===== src/rtl/sensor_frame_pkg.sv =====
// Shared types and constants for the sensor frame packer.
// Frame layout is 17 bytes: header, flags, 4 quat words, 3 gyro words, checksum.
// Words are carried MSB first; the checksum covers bytes 1..15.
package sensor_frame_pkg;

  localparam int FRAME_BYTES = 17;
  localparam logic [7:0] HEADER_DEFAULT = 8'hAA;

  localparam int IDX_FLAGS = 1;
  localparam int IDX_QUAT  = 2;
  localparam int IDX_GYRO  = 10;
  localparam int IDX_CSUM  = 16;

  typedef enum logic [1:0] {
    IDLE = 2'd0,
    SEND = 2'd1,
    CSUM = 2'd2
  } state_t;

  // Atomic capture of one sample set plus the flags byte sent with it.
  typedef struct packed {
    logic [15:0] quat_w;
    logic [15:0] quat_x;
    logic [15:0] quat_y;
    logic [15:0] quat_z;
    logic [15:0] gyro_x;
    logic [15:0] gyro_y;
    logic [15:0] gyro_z;
    logic [7:0]  flags;
  } sensor_snapshot_t;

endpackage


===== src/rtl/frame_byte_mux.sv =====
// Purpose: selects frame byte idx (0..15) from a snapshot; checksum byte is supplied elsewhere.
// Latency: purely combinational. Backpressure: none, output follows idx/snap.
// Ports: snap (snapshot), idx (byte index), header (byte 0 value), byte_dat (selected byte).
module frame_byte_mux
  import sensor_frame_pkg::*;
(
  input  sensor_snapshot_t snap,
  input  logic [4:0]       idx,
  input  logic [7:0]       header,
  output logic [7:0]       byte_dat
);

  logic [15:0] words [8];
  logic [3:0]  off;
  logic [15:0] word_sel;

  always_comb begin
    words[0] = snap.quat_w;
    words[1] = snap.quat_x;
    words[2] = snap.quat_y;
    words[3] = snap.quat_z;
    words[4] = snap.gyro_x;
    words[5] = snap.gyro_y;
    words[6] = snap.gyro_z;
    words[7] = 16'h0000;

    // Offset into the word area: even offsets carry the MSB of each word.
    off      = 4'(idx - 5'(IDX_QUAT));
    word_sel = words[off[3:1]];

    byte_dat = 8'h00;
    if (idx == 5'd0) begin
      byte_dat = header;
    end else if (idx == 5'(IDX_FLAGS)) begin
      byte_dat = snap.flags;
    end else if (idx < 5'(IDX_CSUM)) begin
      byte_dat = off[0] ? word_sel[7:0] : word_sel[15:8];
    end
  end

endmodule


===== src/rtl/sensor_frame_packer.sv =====
// Purpose: snapshots live quat/gyro/status on frame_req and streams a 17-byte checksummed frame.
// Latency: header byte valid the cycle after frame_req; then one byte per accepted handshake.
// Backpressure: tx_valid/tx_data hold while tx_ready=0; frame_req while busy is dropped and counted.
// Ports: sample inputs (quat_*, gyro_* with *_valid pulses), status (initialized, error),
//        control (frame_req, frame_abort), byte stream (tx_valid, tx_data, tx_ready),
//        status outputs (busy, overrun_cnt).
module sensor_frame_packer
  import sensor_frame_pkg::*;
#(
  parameter logic [7:0] HEADER = HEADER_DEFAULT,
  parameter int         SEQ_W  = 4
) (
  input  logic        clk,
  input  logic        rst_n,
  input  logic        quat_valid,
  input  logic [15:0] quat_w,
  input  logic [15:0] quat_x,
  input  logic [15:0] quat_y,
  input  logic [15:0] quat_z,
  input  logic        gyro_valid,
  input  logic [15:0] gyro_x,
  input  logic [15:0] gyro_y,
  input  logic [15:0] gyro_z,
  input  logic        initialized,
  input  logic        error,
  input  logic        frame_req,
  input  logic        frame_abort,
  output logic        tx_valid,
  output logic [7:0]  tx_data,
  input  logic        tx_ready,
  output logic        busy,
  output logic [7:0]  overrun_cnt
);

  state_t           state, state_nxt;
  sensor_snapshot_t snap;
  logic [63:0]      live_quat;
  logic [47:0]      live_gyro;
  logic             q_fresh, g_fresh;
  logic [SEQ_W-1:0] seq;
  logic [4:0]       idx;
  logic [7:0]       csum;
  logic [7:0]       mux_byte;
  logic             take_snap;
  logic             accept;

  // Abort has priority over a request arriving in the same IDLE cycle.
  assign take_snap = (state == IDLE) && frame_req && !frame_abort;
  assign accept    = tx_valid && tx_ready;
  assign busy      = (state != IDLE);

  frame_byte_mux u_mux (
    .snap     (snap),
    .idx      (idx),
    .header   (HEADER),
    .byte_dat (mux_byte)
  );

  always_comb begin
    state_nxt = state;
    tx_valid  = 1'b0;
    tx_data   = 8'h00;
    case (state)
      IDLE: begin
        if (take_snap) state_nxt = SEND;
      end
      SEND: begin
        tx_valid = 1'b1;
        tx_data  = mux_byte;
        if (frame_abort)                                state_nxt = IDLE;
        else if (tx_ready && idx == 5'(IDX_CSUM - 1))   state_nxt = CSUM;
      end
      CSUM: begin
        tx_valid = 1'b1;
        tx_data  = csum;
        if (frame_abort || tx_ready) state_nxt = IDLE;
      end
      default: state_nxt = IDLE;
    endcase
  end

  always_ff @(posedge clk or negedge rst_n) begin
    if (!rst_n) begin
      state       <= IDLE;
      snap        <= '0;
      live_quat   <= '0;
      live_gyro   <= '0;
      q_fresh     <= 1'b0;
      g_fresh     <= 1'b0;
      seq         <= '0;
      idx         <= '0;
      csum        <= '0;
      overrun_cnt <= '0;
    end else begin
      state <= state_nxt;

      // Snapshot sees pre-edge live values; a coincident sample lands in the
      // live registers and stays fresh for the following frame.
      if (quat_valid) live_quat <= {quat_w, quat_x, quat_y, quat_z};
      if (gyro_valid) live_gyro <= {gyro_x, gyro_y, gyro_z};
      q_fresh <= quat_valid | (q_fresh & ~take_snap);
      g_fresh <= gyro_valid | (g_fresh & ~take_snap);

      if (take_snap) begin
        snap <= '{quat_w: live_quat[63:48], quat_x: live_quat[47:32],
                  quat_y: live_quat[31:16], quat_z: live_quat[15:0],
                  gyro_x: live_gyro[47:32], gyro_y: live_gyro[31:16],
                  gyro_z: live_gyro[15:0],
                  flags:  {initialized, error, q_fresh, g_fresh, 4'(seq)}};
        seq  <= seq + 1'b1;
        idx  <= '0;
        csum <= '0;
      end else if (state == SEND && accept) begin
        idx <= idx + 5'd1;
        if (idx >= 5'(IDX_FLAGS)) csum <= csum + mux_byte;
      end

      if (frame_req && busy && overrun_cnt != 8'hFF) begin
        overrun_cnt <= overrun_cnt + 8'd1;
      end
    end
  end

endmodule

===== config.mk =====
export PLATFORM = asap7
export DESIGN_NAME = sensor_frame_packer
export DESIGN_NICKNAME = d
export VERILOG_FILES = /design/src/rtl/sensor_frame_pkg.sv /design/src/rtl/frame_byte_mux.sv /design/src/rtl/sensor_frame_packer.sv
export SDC_FILE = /design/constraint.sdc
export NUM_CORES = 1
export LEC_CHECK = 0
export BUFFER_PORTS_ARGS = -buffer_cell BUFx4_ASAP7_75t_R
export CELL_PAD_IN_SITES_DETAIL_PLACEMENT = 1
export CELL_PAD_IN_SITES_GLOBAL_PLACEMENT = 2
export CORE_ASPECT_RATIO = 0.7
export CORE_MARGIN = 1
export CORE_UTILIZATION = 35
export CORNER = BC
export CTS_CLUSTER_SIZE = 16
export DETAILED_ROUTE_END_ITERATION = 16
export PLACE_DENSITY = 0.7
export SYNTH_ARGS = -nofsm -noshare
export SYNTH_HDL_FRONTEND = slang
export SYNTH_SLANG_ARGS = --single-unit

===== constraint.sdc =====
# times in ps, capacitances in fF
create_clock -name clk -period 390 [get_ports clk]
set_clock_uncertainty 20 [all_clocks]
set_input_delay 39 -clock clk [delete_from_list [all_inputs] [get_ports clk]]
set_output_delay 39 -clock clk [all_outputs]
set_load 0.5 [all_outputs]

==> Word level (Yosys, flattened, before mapping) <==
Index checks and enable logic that the tools add are counted.
{ "op_classes": {"n_addsub": 5, "reduce_logical": 17, "bitwise": 6, "eq_ne": 8, "order_cmp": 3, "muxes": 19} }
{ "op_table": {"columns": ["op", "count"], "rows": [
  ["$mux 8", 7],
  ["$bmux 16 s3", 1],
  ["$mux 16", 2],
  ["$pmux 8 s2", 1],
  ["$mux 5", 2],
  ["$add 8x1->8 const B", 1],
  ["$add 8x8->8", 1],
  ["$mux 2", 4],
  ["$ne 8x8->1 const B", 1],
  ["$logic_and 1x1->1", 7],
  ["$pmux 2 s3", 1],
  ["$reduce_bool 2->1", 3],
  ["$add 5x1->5 const B", 1],
  ["$eq 5x1->1 const B", 1],
  ["$eq 5x4->1 const B", 1],
  ["$ge 5x1->1 const B", 1],
  ["$logic_not 5->1", 1],
  ["$lt 5x5->1 const B", 1],
  ["$add 4x1->4 const B", 1],
  ["$ge 4x4->1 const B", 1],
  ["$ne 2x2->1 const B", 2],
  ["$not 3->4", 1],
  ["$sub 4x2->4 const B", 1],
  ["$ne 3x3->1 const B", 1],
  ["other kinds (12)", 14]
]} }
{ "word_totals": {"reg_bits": 261, "wordCells": 75} }

==> Depth between registers and ports, before layout <==
Gate-level depths: netlist of the first run.
{ "logic_depth": {"depth_word": 13, "mapped_depth": 19} }

==> By module <==
From an unflattened synthesis of the first run, not the netlist that was laid out.
{ "unflattened": {"hier_cells": 1225, "area_unflattened_um2": 183.766} }
{ "by_module_without_submodules": {"columns": ["module", "seq_area_each_um2", "instances", "cells_per_inst", "area_per_inst_um2"], "rows": [
  ["sensor_frame_packer", 98.940, 1, 1062, 165.950],
  ["frame_byte_mux", 0.000, 1, 163, 17.817]
]} }

==> Worst setup path before layout of the first run <==
OpenSTA, ideal clock, no wires.
{ "synth_timing": {"path_type": "reg2reg", "startpoint": "reg idx[2]", "endpoint": "reg csum[6]", "required_ps": 364.3, "setup_slack_ps": -6.9, "setup_time_ps": 5.7, "synth_period_minus_slack_ps": 396.9, "stages_incl_launch_ff": 17, "arrival_ps": 371.3, "path_cell_list": "DFFASRHQNx1 BUFx2 AND2x2 AO21x1 AO222x2 OR4x1 NAND3x1 FAx1 INVx1 OA21x2 OA21x2 OA31x2 MAJx2 OAI21x1 XNOR2x1 AND3x1 OR3x1"} }
{ "synth_between": {"elab_chain_len": 13, "word_cells_on_any_way": 19} }
{ "synth_rtl": {"columns": ["item", "line_no", "source"], "rows": [
  ["from (decl)", "sensor_frame_packer.sv:41", "logic [4:0] idx;"],
  ["from (signal assigned)", "sensor_frame_packer.sv:114", "idx <= idx + 5'd1;"],
  ["$sub 4x2->4", "frame_byte_mux.sv:28", "off = 4'(idx - 5'(IDX_QUAT));"],
  ["$not 3->4 (implied by the code)", "frame_byte_mux.sv:29", "word_sel = words[off[3:1]];"],
  ["$bmux 16 s3", "frame_byte_mux.sv:29", null],
  ["$mux 16 (implied by the code) (2 in a row)", "frame_byte_mux.sv:29", null],
  ["$mux 8", "frame_byte_mux.sv:37", "byte_dat = off[0] ? word_sel[7:0] : word_sel[15:8];"],
  ["$mux 8", "frame_byte_mux.sv:36", "end else if (idx < 5'(IDX_CSUM)) begin"],
  ["$mux 8", "frame_byte_mux.sv:34", "end else if (idx == 5'(IDX_FLAGS)) begin"],
  ["$mux 8", "frame_byte_mux.sv:32", "if (idx == 5'd0) begin"],
  ["$add 8x8->8", "sensor_frame_packer.sv:115", "if (idx >= 5'(IDX_FLAGS)) csum <= csum + mux_byte;"],
  ["$mux 8", "sensor_frame_packer.sv:115", null],
  ["$mux 8", "sensor_frame_packer.sv:113", "end else if (state == SEND && accept) begin"],
  ["$mux 8", "sensor_frame_packer.sv:104", "if (take_snap) begin"],
  ["to (signal assigned)", "sensor_frame_packer.sv:115", null],
  ["to (decl)", "sensor_frame_packer.sv:42", "logic [7:0] csum;"]
]} }
Parallel ways exist; a longest one is shown, timed or not. The select of a mux whose other input is x is not followed.
A chain may end at the register's enable or synchronous reset.

==> Final worst setup path of the first run <==
Same ends and word-level chain as after synthesis.

==> impl_metrics.tcl, run 1 <==
set metrics [dict create \
    status "finished with violations" \
    violations "negative setup slack" \
    wl_per_cell_um 2.222 \
    cts_buffers 20 \
    synth_common_cells "DFFASRHQNx1, AO21x1, AND2x2" \
    place_inst 1746 \
    grt-ovfl-total 0 \
    drv_slew 0 \
    drv_cap 0 \
    dr.first_iter.drc_count 348 \
    irDropWorstVdd_mv 4.480 \
    ant_nets 0 \
    p_total_mw 3.389 \
    avgViaCountPerCell 6.571 \
    swShare_pct 33.95 \
    cts_tree "built" \
    critPathCaptureType "register" \
    fin_util_pct 48.61 \
    root_buffer "BUFx8" \
    wl_mm 4.893 \
    clk_latency_ps 70 \
    instances_no_fill 2202 \
    grt_pass1_wl_mm 7.512 \
    portBuffers 138 \
    crit_path_max_fanout 7 \
    final_nets 2146 \
    yosysMostFrequentCell "DFFASRHQNx1" \
    grt_max_degree 72 \
    slew_headroom_pct 34.78 \
    fin_area_um2 258.2 \
    fin_tns_setup_ps -5.559 \
    die_w_um 29.75 \
    hpwl_mm 3.356 \
    yosysWarnings 1 \
    crit_path_start_kind "register" \
    p_sw_mw 1.151 \
    yosys.area.top_type "DFFASRHQNx1" \
    postSynthCellCount 1197 \
    final_hold_viol_count 0 \
    tightest_slew_ps 208.7 \
    fin_crit_ps 393.2 \
    layout-drive-gt1-share_pct 44.61 \
    synth_seq_cells 261 \
    gp_congestion 0.5618 \
    syn_avg_cell_area_um2 0.1576 \
    crit_required_ps 421 \
    critPathArrivalTime_ps 424 \
    worstHoldPathType "input port to register" \
    grt_pass1_vias 13796 \
    start_util_pct 35.53 \
    fp.dieH_um 21.43 \
    min_period_over_period_pct 100.8 \
    layout_setup_ws_ps -3.247 \
    yosys-top-cells-area "DFFASRHQNx1, AO21x1, AND2x2, AOI21x1, NOR2x1" \
    clkPwrFrac_pct 24.2 \
    p_int_mw 2.239 \
    ios 139 \
    combPwrFrac_pct 38.4 \
    syn_area_um2 188.7 \
    std_cell_rows 71 \
    vias 14470 \
    p_per_area_nw_per_um2 13130 \
    core_um2 531.0 \
    holdWs_ps 2.447 \
    dieArea_um2 637.4 \
    seq_power_share_pct 37.4 \
    yosys.area.top_type_share_pct 52.44 \
    setup_viol 2 \
    antenna_cells 0 \
    synth_seq_area_share_pct 52.44 \
    p_leak_nw 132.3 \
    postPlaceCellArea_um2 218.4 \
    max_clock_freq_mhz 2543 \
    rsz0062_at_grt "true" \
    cts_buffer_depth 3 \
    area_growth_pct 36.83 \
    clock-sinks 261 \
    place_ws_ps -8.021 \
    synth_cell_types 45 \
    synth_ff_type "DFFASRHQNx1" \
    critPathKind "register to register" \
    drt_first_pass_iters 4 \
    track_usage_pct 9.170 \
    htreeDepth 1 \
    async_flop_share_pct 100.0 \
    drc 0 \
    clk_pin_slew_ps 11 \
]
==> logic make-up after synthesis <==
group                      Yosys count  synth area share [%]
adders and majority gates            4                0.3168
DFF                                261                 52.44
AOI/OAI and AO/OA                  386                 22.69
buffers and inverters              139                 4.745
xor gates and xnor gates            13                 1.120
other                                1               0.02318
and+or+nand+nor                    393                 18.67
==> final timing paths <==
check / startpoint / to / slack (ps) / cells past startpoint
worst max-delay path: idx[2] / csum[6] / -3 / 18
worst min-delay path: gyro_x[7] / live_gyro[39] / 2 / 5
worst max register to register: idx[2] / csum[6] / -3 / 18
worst min register to register: snap[15] / snap[15] / 20 / 1
max in group asynchronous: rst_n / live_quat[35] / 252 / 5
min in group asynchronous: rst_n / snap[2] / 20 / 4
==> critical path: stages, from the launching register on <==
cell and delay [ps]:
DFFASRHQNx1 45, BUFx3 20, BUFx6f 16, AND2x2 16
AO211x2 17, AO32x1 22, OA33x2 23, AND2x4 15
INVx2 6, FAx1 16, INVx1 16, AO21x1 18
OA21x2 17, OA31x2 18, MAJx2 23, OAI21x1 16
XNOR2x1 18, AND3x1 19, OR3x1 11
==> power groups by stage <==
stage | Sequential [mW] | Clock, mW | Combinational [mW]
after global placement | 1.29 | 0 | 1.10
final | 1.27 | 0.820 | 1.30
after floorplan | 1.23 | 0 | 0.898
after detailed placement | 1.28 | 0 | 1.11
after CTS | 1.27 | 0.833 | 1.24
after global routing | 1.28 | 0.862 | 1.36
==> layer usage <==
layer / global-route usage, % / wire, µm / up-vias / part of all wire (%)
M2: 23.73 / 2184 / 8387 / 45
M4: 1.973 / 291 / 125 / 5.9
M7: 0 / 0 / - / 0
M3: 17.64 / 2282 / 548 / 47
M6: 0 / 0 / 0 / 0
M5: 1.558 / 135 / 0 / 2.8
M1: - / - / 5410 / -
==> cell type report <==
cell class                      count  area [µm²]
Inverter                           58       2.654
Multi-Input combinational cell    796       81.18
Clock inverter                      2      0.6998
Sequential cell                   261       98.94
Timing Repair Buffer              626       52.11
Tap cell                          178       5.190
Clock buffer                       20       5.978
Tie cell                          261       11.42
Fill cell                        3549       272.9
==> flip-flops by register name, indices dropped and copies added, names as in the netlist <==
signal / flops
idx: 5
g_fresh: 1
snap: 120
overrun_cnt: 8
seq: 4
state: 2
csum: 8
live_gyro: 48
q_fresh: 1
live_quat: 64
==> placed cells by master, fill, tap and decap left out, types with 4 or more instances in the layout <==
cell,instances
BUFx4f,4
AO32x1,12
OR4x1,5
TIEHIx1,261
OA211x2,18
OR3x1,20
AND2x2,138
XNOR2x2,9
NOR2x1,127
OA21x2,37
OAI21x1,21
AND3x1,16
AOI21x1,103
OAI22x1,10
AO21x1,148
OR2x2,9
BUFx4,135
NAND2x1,54
AO211x2,4
BUFx2,403
AO31x2,4
NAND3x1,7
BUFx16f,17
AND2x4,6
BUFx3,64
INVx1,54
BUFx6f,19
OA31x2,5
AO221x1,6
DFFASRHQNx1,261
AND4x1,4
AO222x2,4
==> timing repair <==
| action | in CTS | in global routing |
|---|---|---|
| hold endpoints to repair | 189 | 45 |
| setup endpoints to repair | 4 | 6 |
| setup buffers | 19 | 12 |
| hold buffers | 358 | 45 |
| resized for setup | 18 | 7 |
| pin swaps | 12 | 14 |
No activity file was read; power rests on OpenSTA's default activity.
==> run 2: changes to the inputs <==
--- a/config.mk
+++ b/config.mk
@@ -10,11 +10,12 @@
 export CELL_PAD_IN_SITES_GLOBAL_PLACEMENT = 2
 export CORE_ASPECT_RATIO = 0.7
 export CORE_MARGIN = 1
-export CORE_UTILIZATION = 35
+export CORE_UTILIZATION = 38
 export CORNER = BC
 export CTS_CLUSTER_SIZE = 16
 export DETAILED_ROUTE_END_ITERATION = 16
-export PLACE_DENSITY = 0.7
+export PLACE_DENSITY = 0.75
+export SLEW_MARGIN = 5
 export SYNTH_ARGS = -nofsm -noshare
 export SYNTH_HDL_FRONTEND = slang
 export SYNTH_SLANG_ARGS = --single-unit
==> impl_metrics.tcl, run 2 (same netlist as run 1, synthesis figures left out) <==
set metrics [dict create \
    ios 139 \
    std_cell_rows 68 \
    grt_pass1_vias 13557 \
    core_um2 487.8 \
    violations "negative setup slack" \
    p_per_area_nw_per_um2 13250 \
    portBuffers 138 \
    worstHoldPathType "input port to register" \
    status "finished with violations" \
    tightest_slew_ps 228.4 \
    p_leak_nw 130.4 \
    mostFrequentLayoutCell "BUFx2" \
    most-common-layout-cells "BUFx2, DFFASRHQNx1, TIEHIx1" \
    postPlaceCellArea_um2 218.5 \
    rsz0062_at_grt "true" \
    setup_viol 2 \
    top_register "snap" \
    root_buffer "BUFx8" \
    dr.first_iter.drc_count 352 \
    wl_per_cell_um 2.245 \
    instances_no_fill 2167 \
    fin_crit_ps 397.3 \
    layout_setup_ws_ps -7.297 \
    slew_headroom_pct 28.63 \
    fp.dieH_um 20.64 \
    hold_start "gyro_x[13]" \
    area_growth_pct 35.65 \
    wl_mm 4.864 \
    dieArea_um2 591.1 \
    fin_tns_setup_ps -9.285 \
    final_nets 2118 \
    cts_buffer_depth 3 \
    cts_tree "built" \
    p_total_mw 3.390 \
    cts_buffers 20 \
    startpoint "idx[2]" \
    clock-sinks 261 \
    critPathCaptureType "register" \
    critPathArrivalTime_ps 428 \
    holdWs_ps 3.016 \
    ant_nets 0 \
    drv_slew 0 \
    largest_register_ffs 120 \
    reg2reg_depth 18 \
    grt_max_degree 98 \
    gp_congestion 0.5972 \
    place_ws_ps -5.933 \
    htreeDepth 1 \
    clk_latency_ps 70 \
    crit_path_start_kind "register" \
    crit_path_max_fanout 7 \
    irDropWorstVdd_mv 4.928 \
    drc 0 \
    vias 14455 \
    track_usage_pct 9.693 \
    layout-drive-gt1-share_pct 43.89 \
    reg_top3 "snap: 120 flops, live_quat: 64 flops, live_gyro: 48 flops" \
    hpwl_mm 3.282 \
    critPathKind "register to register" \
    drv_cap 0 \
    clk_pin_slew_ps 11 \
    antenna_cells 0 \
    r2r_end "csum[6]" \
    min_period_over_period_pct 101.9 \
    fin_util_pct 52.47 \
    r2r-start "idx[2]" \
    grt-ovfl-total 0 \
    hold_depth 5 \
    place_inst 1742 \
    max_clock_freq_mhz 2517 \
    grt_pass1_wl_mm 7.398 \
    start_util_pct 38.68 \
    reg2reg_setup_slack_ps -7 \
    die_w_um 28.63 \
    whs_endpoint "live_gyro[45]" \
    avgViaCountPerCell 6.671 \
    drt_first_pass_iters 4 \
    crit_required_ps 421 \
    fin_area_um2 255.9 \
    final_hold_viol_count 0 \
]
==> run 2: worst max path at each step <==
stage | endpoint | slack, ps | cells past startpoint
after CTS | tx_data[4] | 0.3 | 10
after floorplan | csum[6] | -1 | 18
final | csum[6] | -7 | 18
after detailed placement | csum[6] | -6 | 15
after global placement | csum[6] | 2 | 16
after global routing | csum[6] | -16 | 18
==> run 2: critical path, stage by stage (launching register included) <==
cell,delay [ps]
DFFASRHQNx1,51
BUFx3,22
INVx5,9
BUFx6f,14
AO211x2,20
AO32x1,21
OA33x2,23
AND2x4,15
INVx3,5
FAx1,16
INVx1,17
AO21x1,19
OA21x2,17
OA31x2,20
MAJx2,25
OAI21x1,15
XNOR2x1,17
AND3x1,19
OR3x1,12
==> run 2: final cells by class <==
type,instances,area (µm²)
fill,3306,231.9
sequential,261,98.94
multi-input combinational,796,81.08
timing repair buffer,598,50.18
tie,261,11.42
clock buffer,20,5.978
tap,171,4.986
inverter,58,2.654
clock inverter,2,0.6998
==> run 2: metal layers <==
| metal | routed length (µm) | GRT usage [%] | part of all wire [%] |
|---|---|---|---|
| M2 | 2052 | 24.99 | 42 |
| M3 | 2309 | 18.46 | 47 |
| M4 | 353 | 2.249 | 7.3 |
| M5 | 149 | 1.917 | 3.1 |
| M6 | 0 | 0 | 0 |
| M7 | 0 | 0 | 0 |
==> run 2: repair_timing <==
action,CTS,global route
setup endpoints to repair,3,7
hold endpoints to repair,204,24
setup buffers,9,15
pin swaps,3,20
hold buffers,355,24
==> run 2: power by group <==
group          switching (mW)  total, mW  internal (mW)
sequential              0.175       1.27           1.09
combinational           0.603       1.31          0.705
clock                   0.376      0.818          0.442
==> run 3: changes to the inputs <==
--- a/config.mk
+++ b/config.mk
@@ -15,7 +15,7 @@
 export CTS_CLUSTER_SIZE = 16
 export DETAILED_ROUTE_END_ITERATION = 16
 export PLACE_DENSITY = 0.75
-export SLEW_MARGIN = 5
+export SLEW_MARGIN = 20
 export SYNTH_ARGS = -nofsm -noshare
 export SYNTH_HDL_FRONTEND = slang
 export SYNTH_SLANG_ARGS = --single-unit
==> constraint.sdc (replaced) <==
# times in ps, capacitances in fF
create_clock -name clk -period 321 [get_ports clk]
set_clock_uncertainty 20 [all_clocks]
set_input_delay 32.1 -clock clk [delete_from_list [all_inputs] [get_ports clk]]
set_output_delay 32.1 -clock clk [all_outputs]
set_load 0.5 [all_outputs]
==> impl_metrics.tcl, run 3 (same netlist as run 1, synthesis figures left out) <==
set metrics [dict create \
    final_hold_viol_count 0 \
    grt_use_m4_pct 1.797 \
    drv_cap 0 \
    cts_buffers 20 \
    crit_required_ps 361 \
    p_per_area_nw_per_um2 16040 \
    r2r_end "csum[6]" \
    portBuffers 138 \
    grt_max_degree 65 \
    p_sw_mw 1.452 \
    slew_headroom_pct 45.11 \
    reg_top3 "snap: 120 flops, live_quat: 64 flops, live_gyro: 48 flops" \
    grt_most_used_layer "M2" \
    start_util_pct 38.68 \
    drt_first_pass_iters 4 \
    clkPwrFrac_pct 23.0 \
    grt_util_m2_pct 24.82 \
    swShare_pct 33.59 \
    reg2reg_setup_slack_ps -69 \
    dieArea_um2 591.1 \
    hpwl_mm 3.332 \
    layout_setup_ws_ps -69.40 \
    drc 0 \
    root_buffer "BUFx8" \
    tightest_slew_ps 175.6 \
    final_nets 2269 \
    violations "negative setup slack" \
    holdWs_ps 2.956 \
    status "finished with violations" \
    instances_no_fill 2318 \
    die_w_um 28.63 \
    critPathCaptureType "register" \
    fin_area_um2 269.4 \
    drv_slew 0 \
    vias 15247 \
    ant_nets 0 \
    seq_power_share_pct 35.4 \
    area_growth_pct 42.77 \
    largest_register_ffs 120 \
    p_int_mw 2.870 \
    critPathKind "register to register" \
    grt_util_m3_pct 19.84 \
    worstHoldPathType "input port to async pin" \
    gp_congestion 0.6011 \
    core_um2 487.8 \
    reg2reg_depth 17 \
    clock-sinks 261 \
    fp.dieH_um 20.64 \
    avgViaCountPerCell 6.578 \
    wl_per_cell_um 2.225 \
    critPathArrivalTime_ps 430 \
    max_clock_freq_mhz 2561 \
    rsz0062_at_grt "true" \
    antenna_cells 0 \
    grt_pass1_wl_mm 7.538 \
    r2r-start "idx[2]" \
    wl_mm 5.157 \
    grt_pass1_vias 14153 \
    min_period_over_period_pct 121.6 \
    mostFrequentLayoutCell "BUFx2" \
    dr.first_iter.drc_count 442 \
    irDropWorstVdd_mv 5.666 \
    most-common-layout-cells "BUFx2, DFFASRHQNx1, TIEHIx1" \
    setup_viol 14 \
    top_register "snap" \
    place_inst 1800 \
    crit_path_start_kind "register" \
    cts_tree "built" \
    clk_pin_slew_ps 10 \
    std_cell_rows 68 \
    postPlaceCellArea_um2 223.6 \
    clk_latency_ps 71 \
    ios 139 \
    crit_path_max_fanout 6 \
    track_usage_pct 9.878 \
    grt-ovfl-total 0 \
    fin_crit_ps 390.4 \
    htreeDepth 1 \
    combPwrFrac_pct 41.6 \
    p_leak_nw 143.1 \
    layout-drive-gt1-share_pct 47.83 \
    cts_buffer_depth 3 \
]
run 3: cell count changes in the layout (fill, tap and decap cells not counted), moves of 5 or more:
cell / previous run / this run
BUFx12f: 0 / 5
BUFx3: 58 / 112
AND2x4: 4 / 11
BUFx6f: 19 / 26
AND2x2: 140 / 133
BUFx2: 378 / 467
run 3: routing by layer:
metal	share of wire [%]	wire, µm
M2	41	2116
M3	49	2550
M4	6.5	337
M5	2.9	152
M6	0	0
M7	0	0
run 3: power groups by stage:
stage / registers, mW / logic, mW / clock network (mW)
final: 1.53 / 1.80 / 0.995
after global routing: 1.54 / 1.87 / 1.04
after CTS: 1.53 / 1.68 / 1.01
after detailed placement: 1.55 / 1.49 / 0
after global placement: 1.55 / 1.47 / 0
after floorplan: 1.50 / 1.09 / 0
run 3: how the worst max path moves through the flow:
stage	endpoint	cells past startpoint	slack, ps	startpoint
floorplan	csum[6]	18	-70	idx[2]
global placement	csum[6]	16	-70	idx[2]
detailed placement	csum[6]	16	-76	idx[2]
CTS	csum[6]	17	-67	idx[2]
global route	csum[6]	18	-80	idx[2]
finish	csum[6]	17	-69	idx[2]
run 3: critical path: stages, from the launching register on:
cell and delay (ps):
DFFASRHQNx1 46, BUFx6f 19, BUFx6f 15, AND2x4 13
AO21x1 15, AO222x2 30, OR4x1 29, NAND3x1 19
FAx1 17, INVx1 16, OA21x2 18, OA21x2 16
OA31x2 21, MAJx2 21, OAI21x1 12, XNOR2x1 17
AND3x1 13, OR3x1 21
run 3: final cells by class:
type                            instances  area (µm²)
Multi-Input combinational cell        796       81.49
Inverter                               58       2.610
Tie cell                              261       11.42
Fill cell                            3466       218.4
Timing Repair Buffer                  749       63.26
Tap cell                              171       4.986
Clock buffer                           20       5.978
Sequential cell                       261       98.94
Clock inverter                          2      0.6998
run 3: what timing repair did:
action	4_1_cts	5_1_grt
gates resized for setup	44	14
setup buffers	10	18
endpoints found under the hold margin	310	100
hold buffers	367	100
cloned	1	2
endpoints found under the setup margin	14	14
pin swaps	23	30
run 3: through the flow:
step / TNS (ps) / worst slack, ps / util, % / total power [mW]
floorplan: -163.7 / -70.09 / - / 2.589
global placement: -309.2 / -69.63 / 45.84 / 3.018
detailed placement: -352.1 / -76.29 / 45.84 / 3.033
CTS: -544.3 / -67.41 / 53.19 / 4.217
global route: -812.4 / -79.62 / 55.22 / 4.452
finish: -681.1 / -69.40 / 55.22 / 4.322
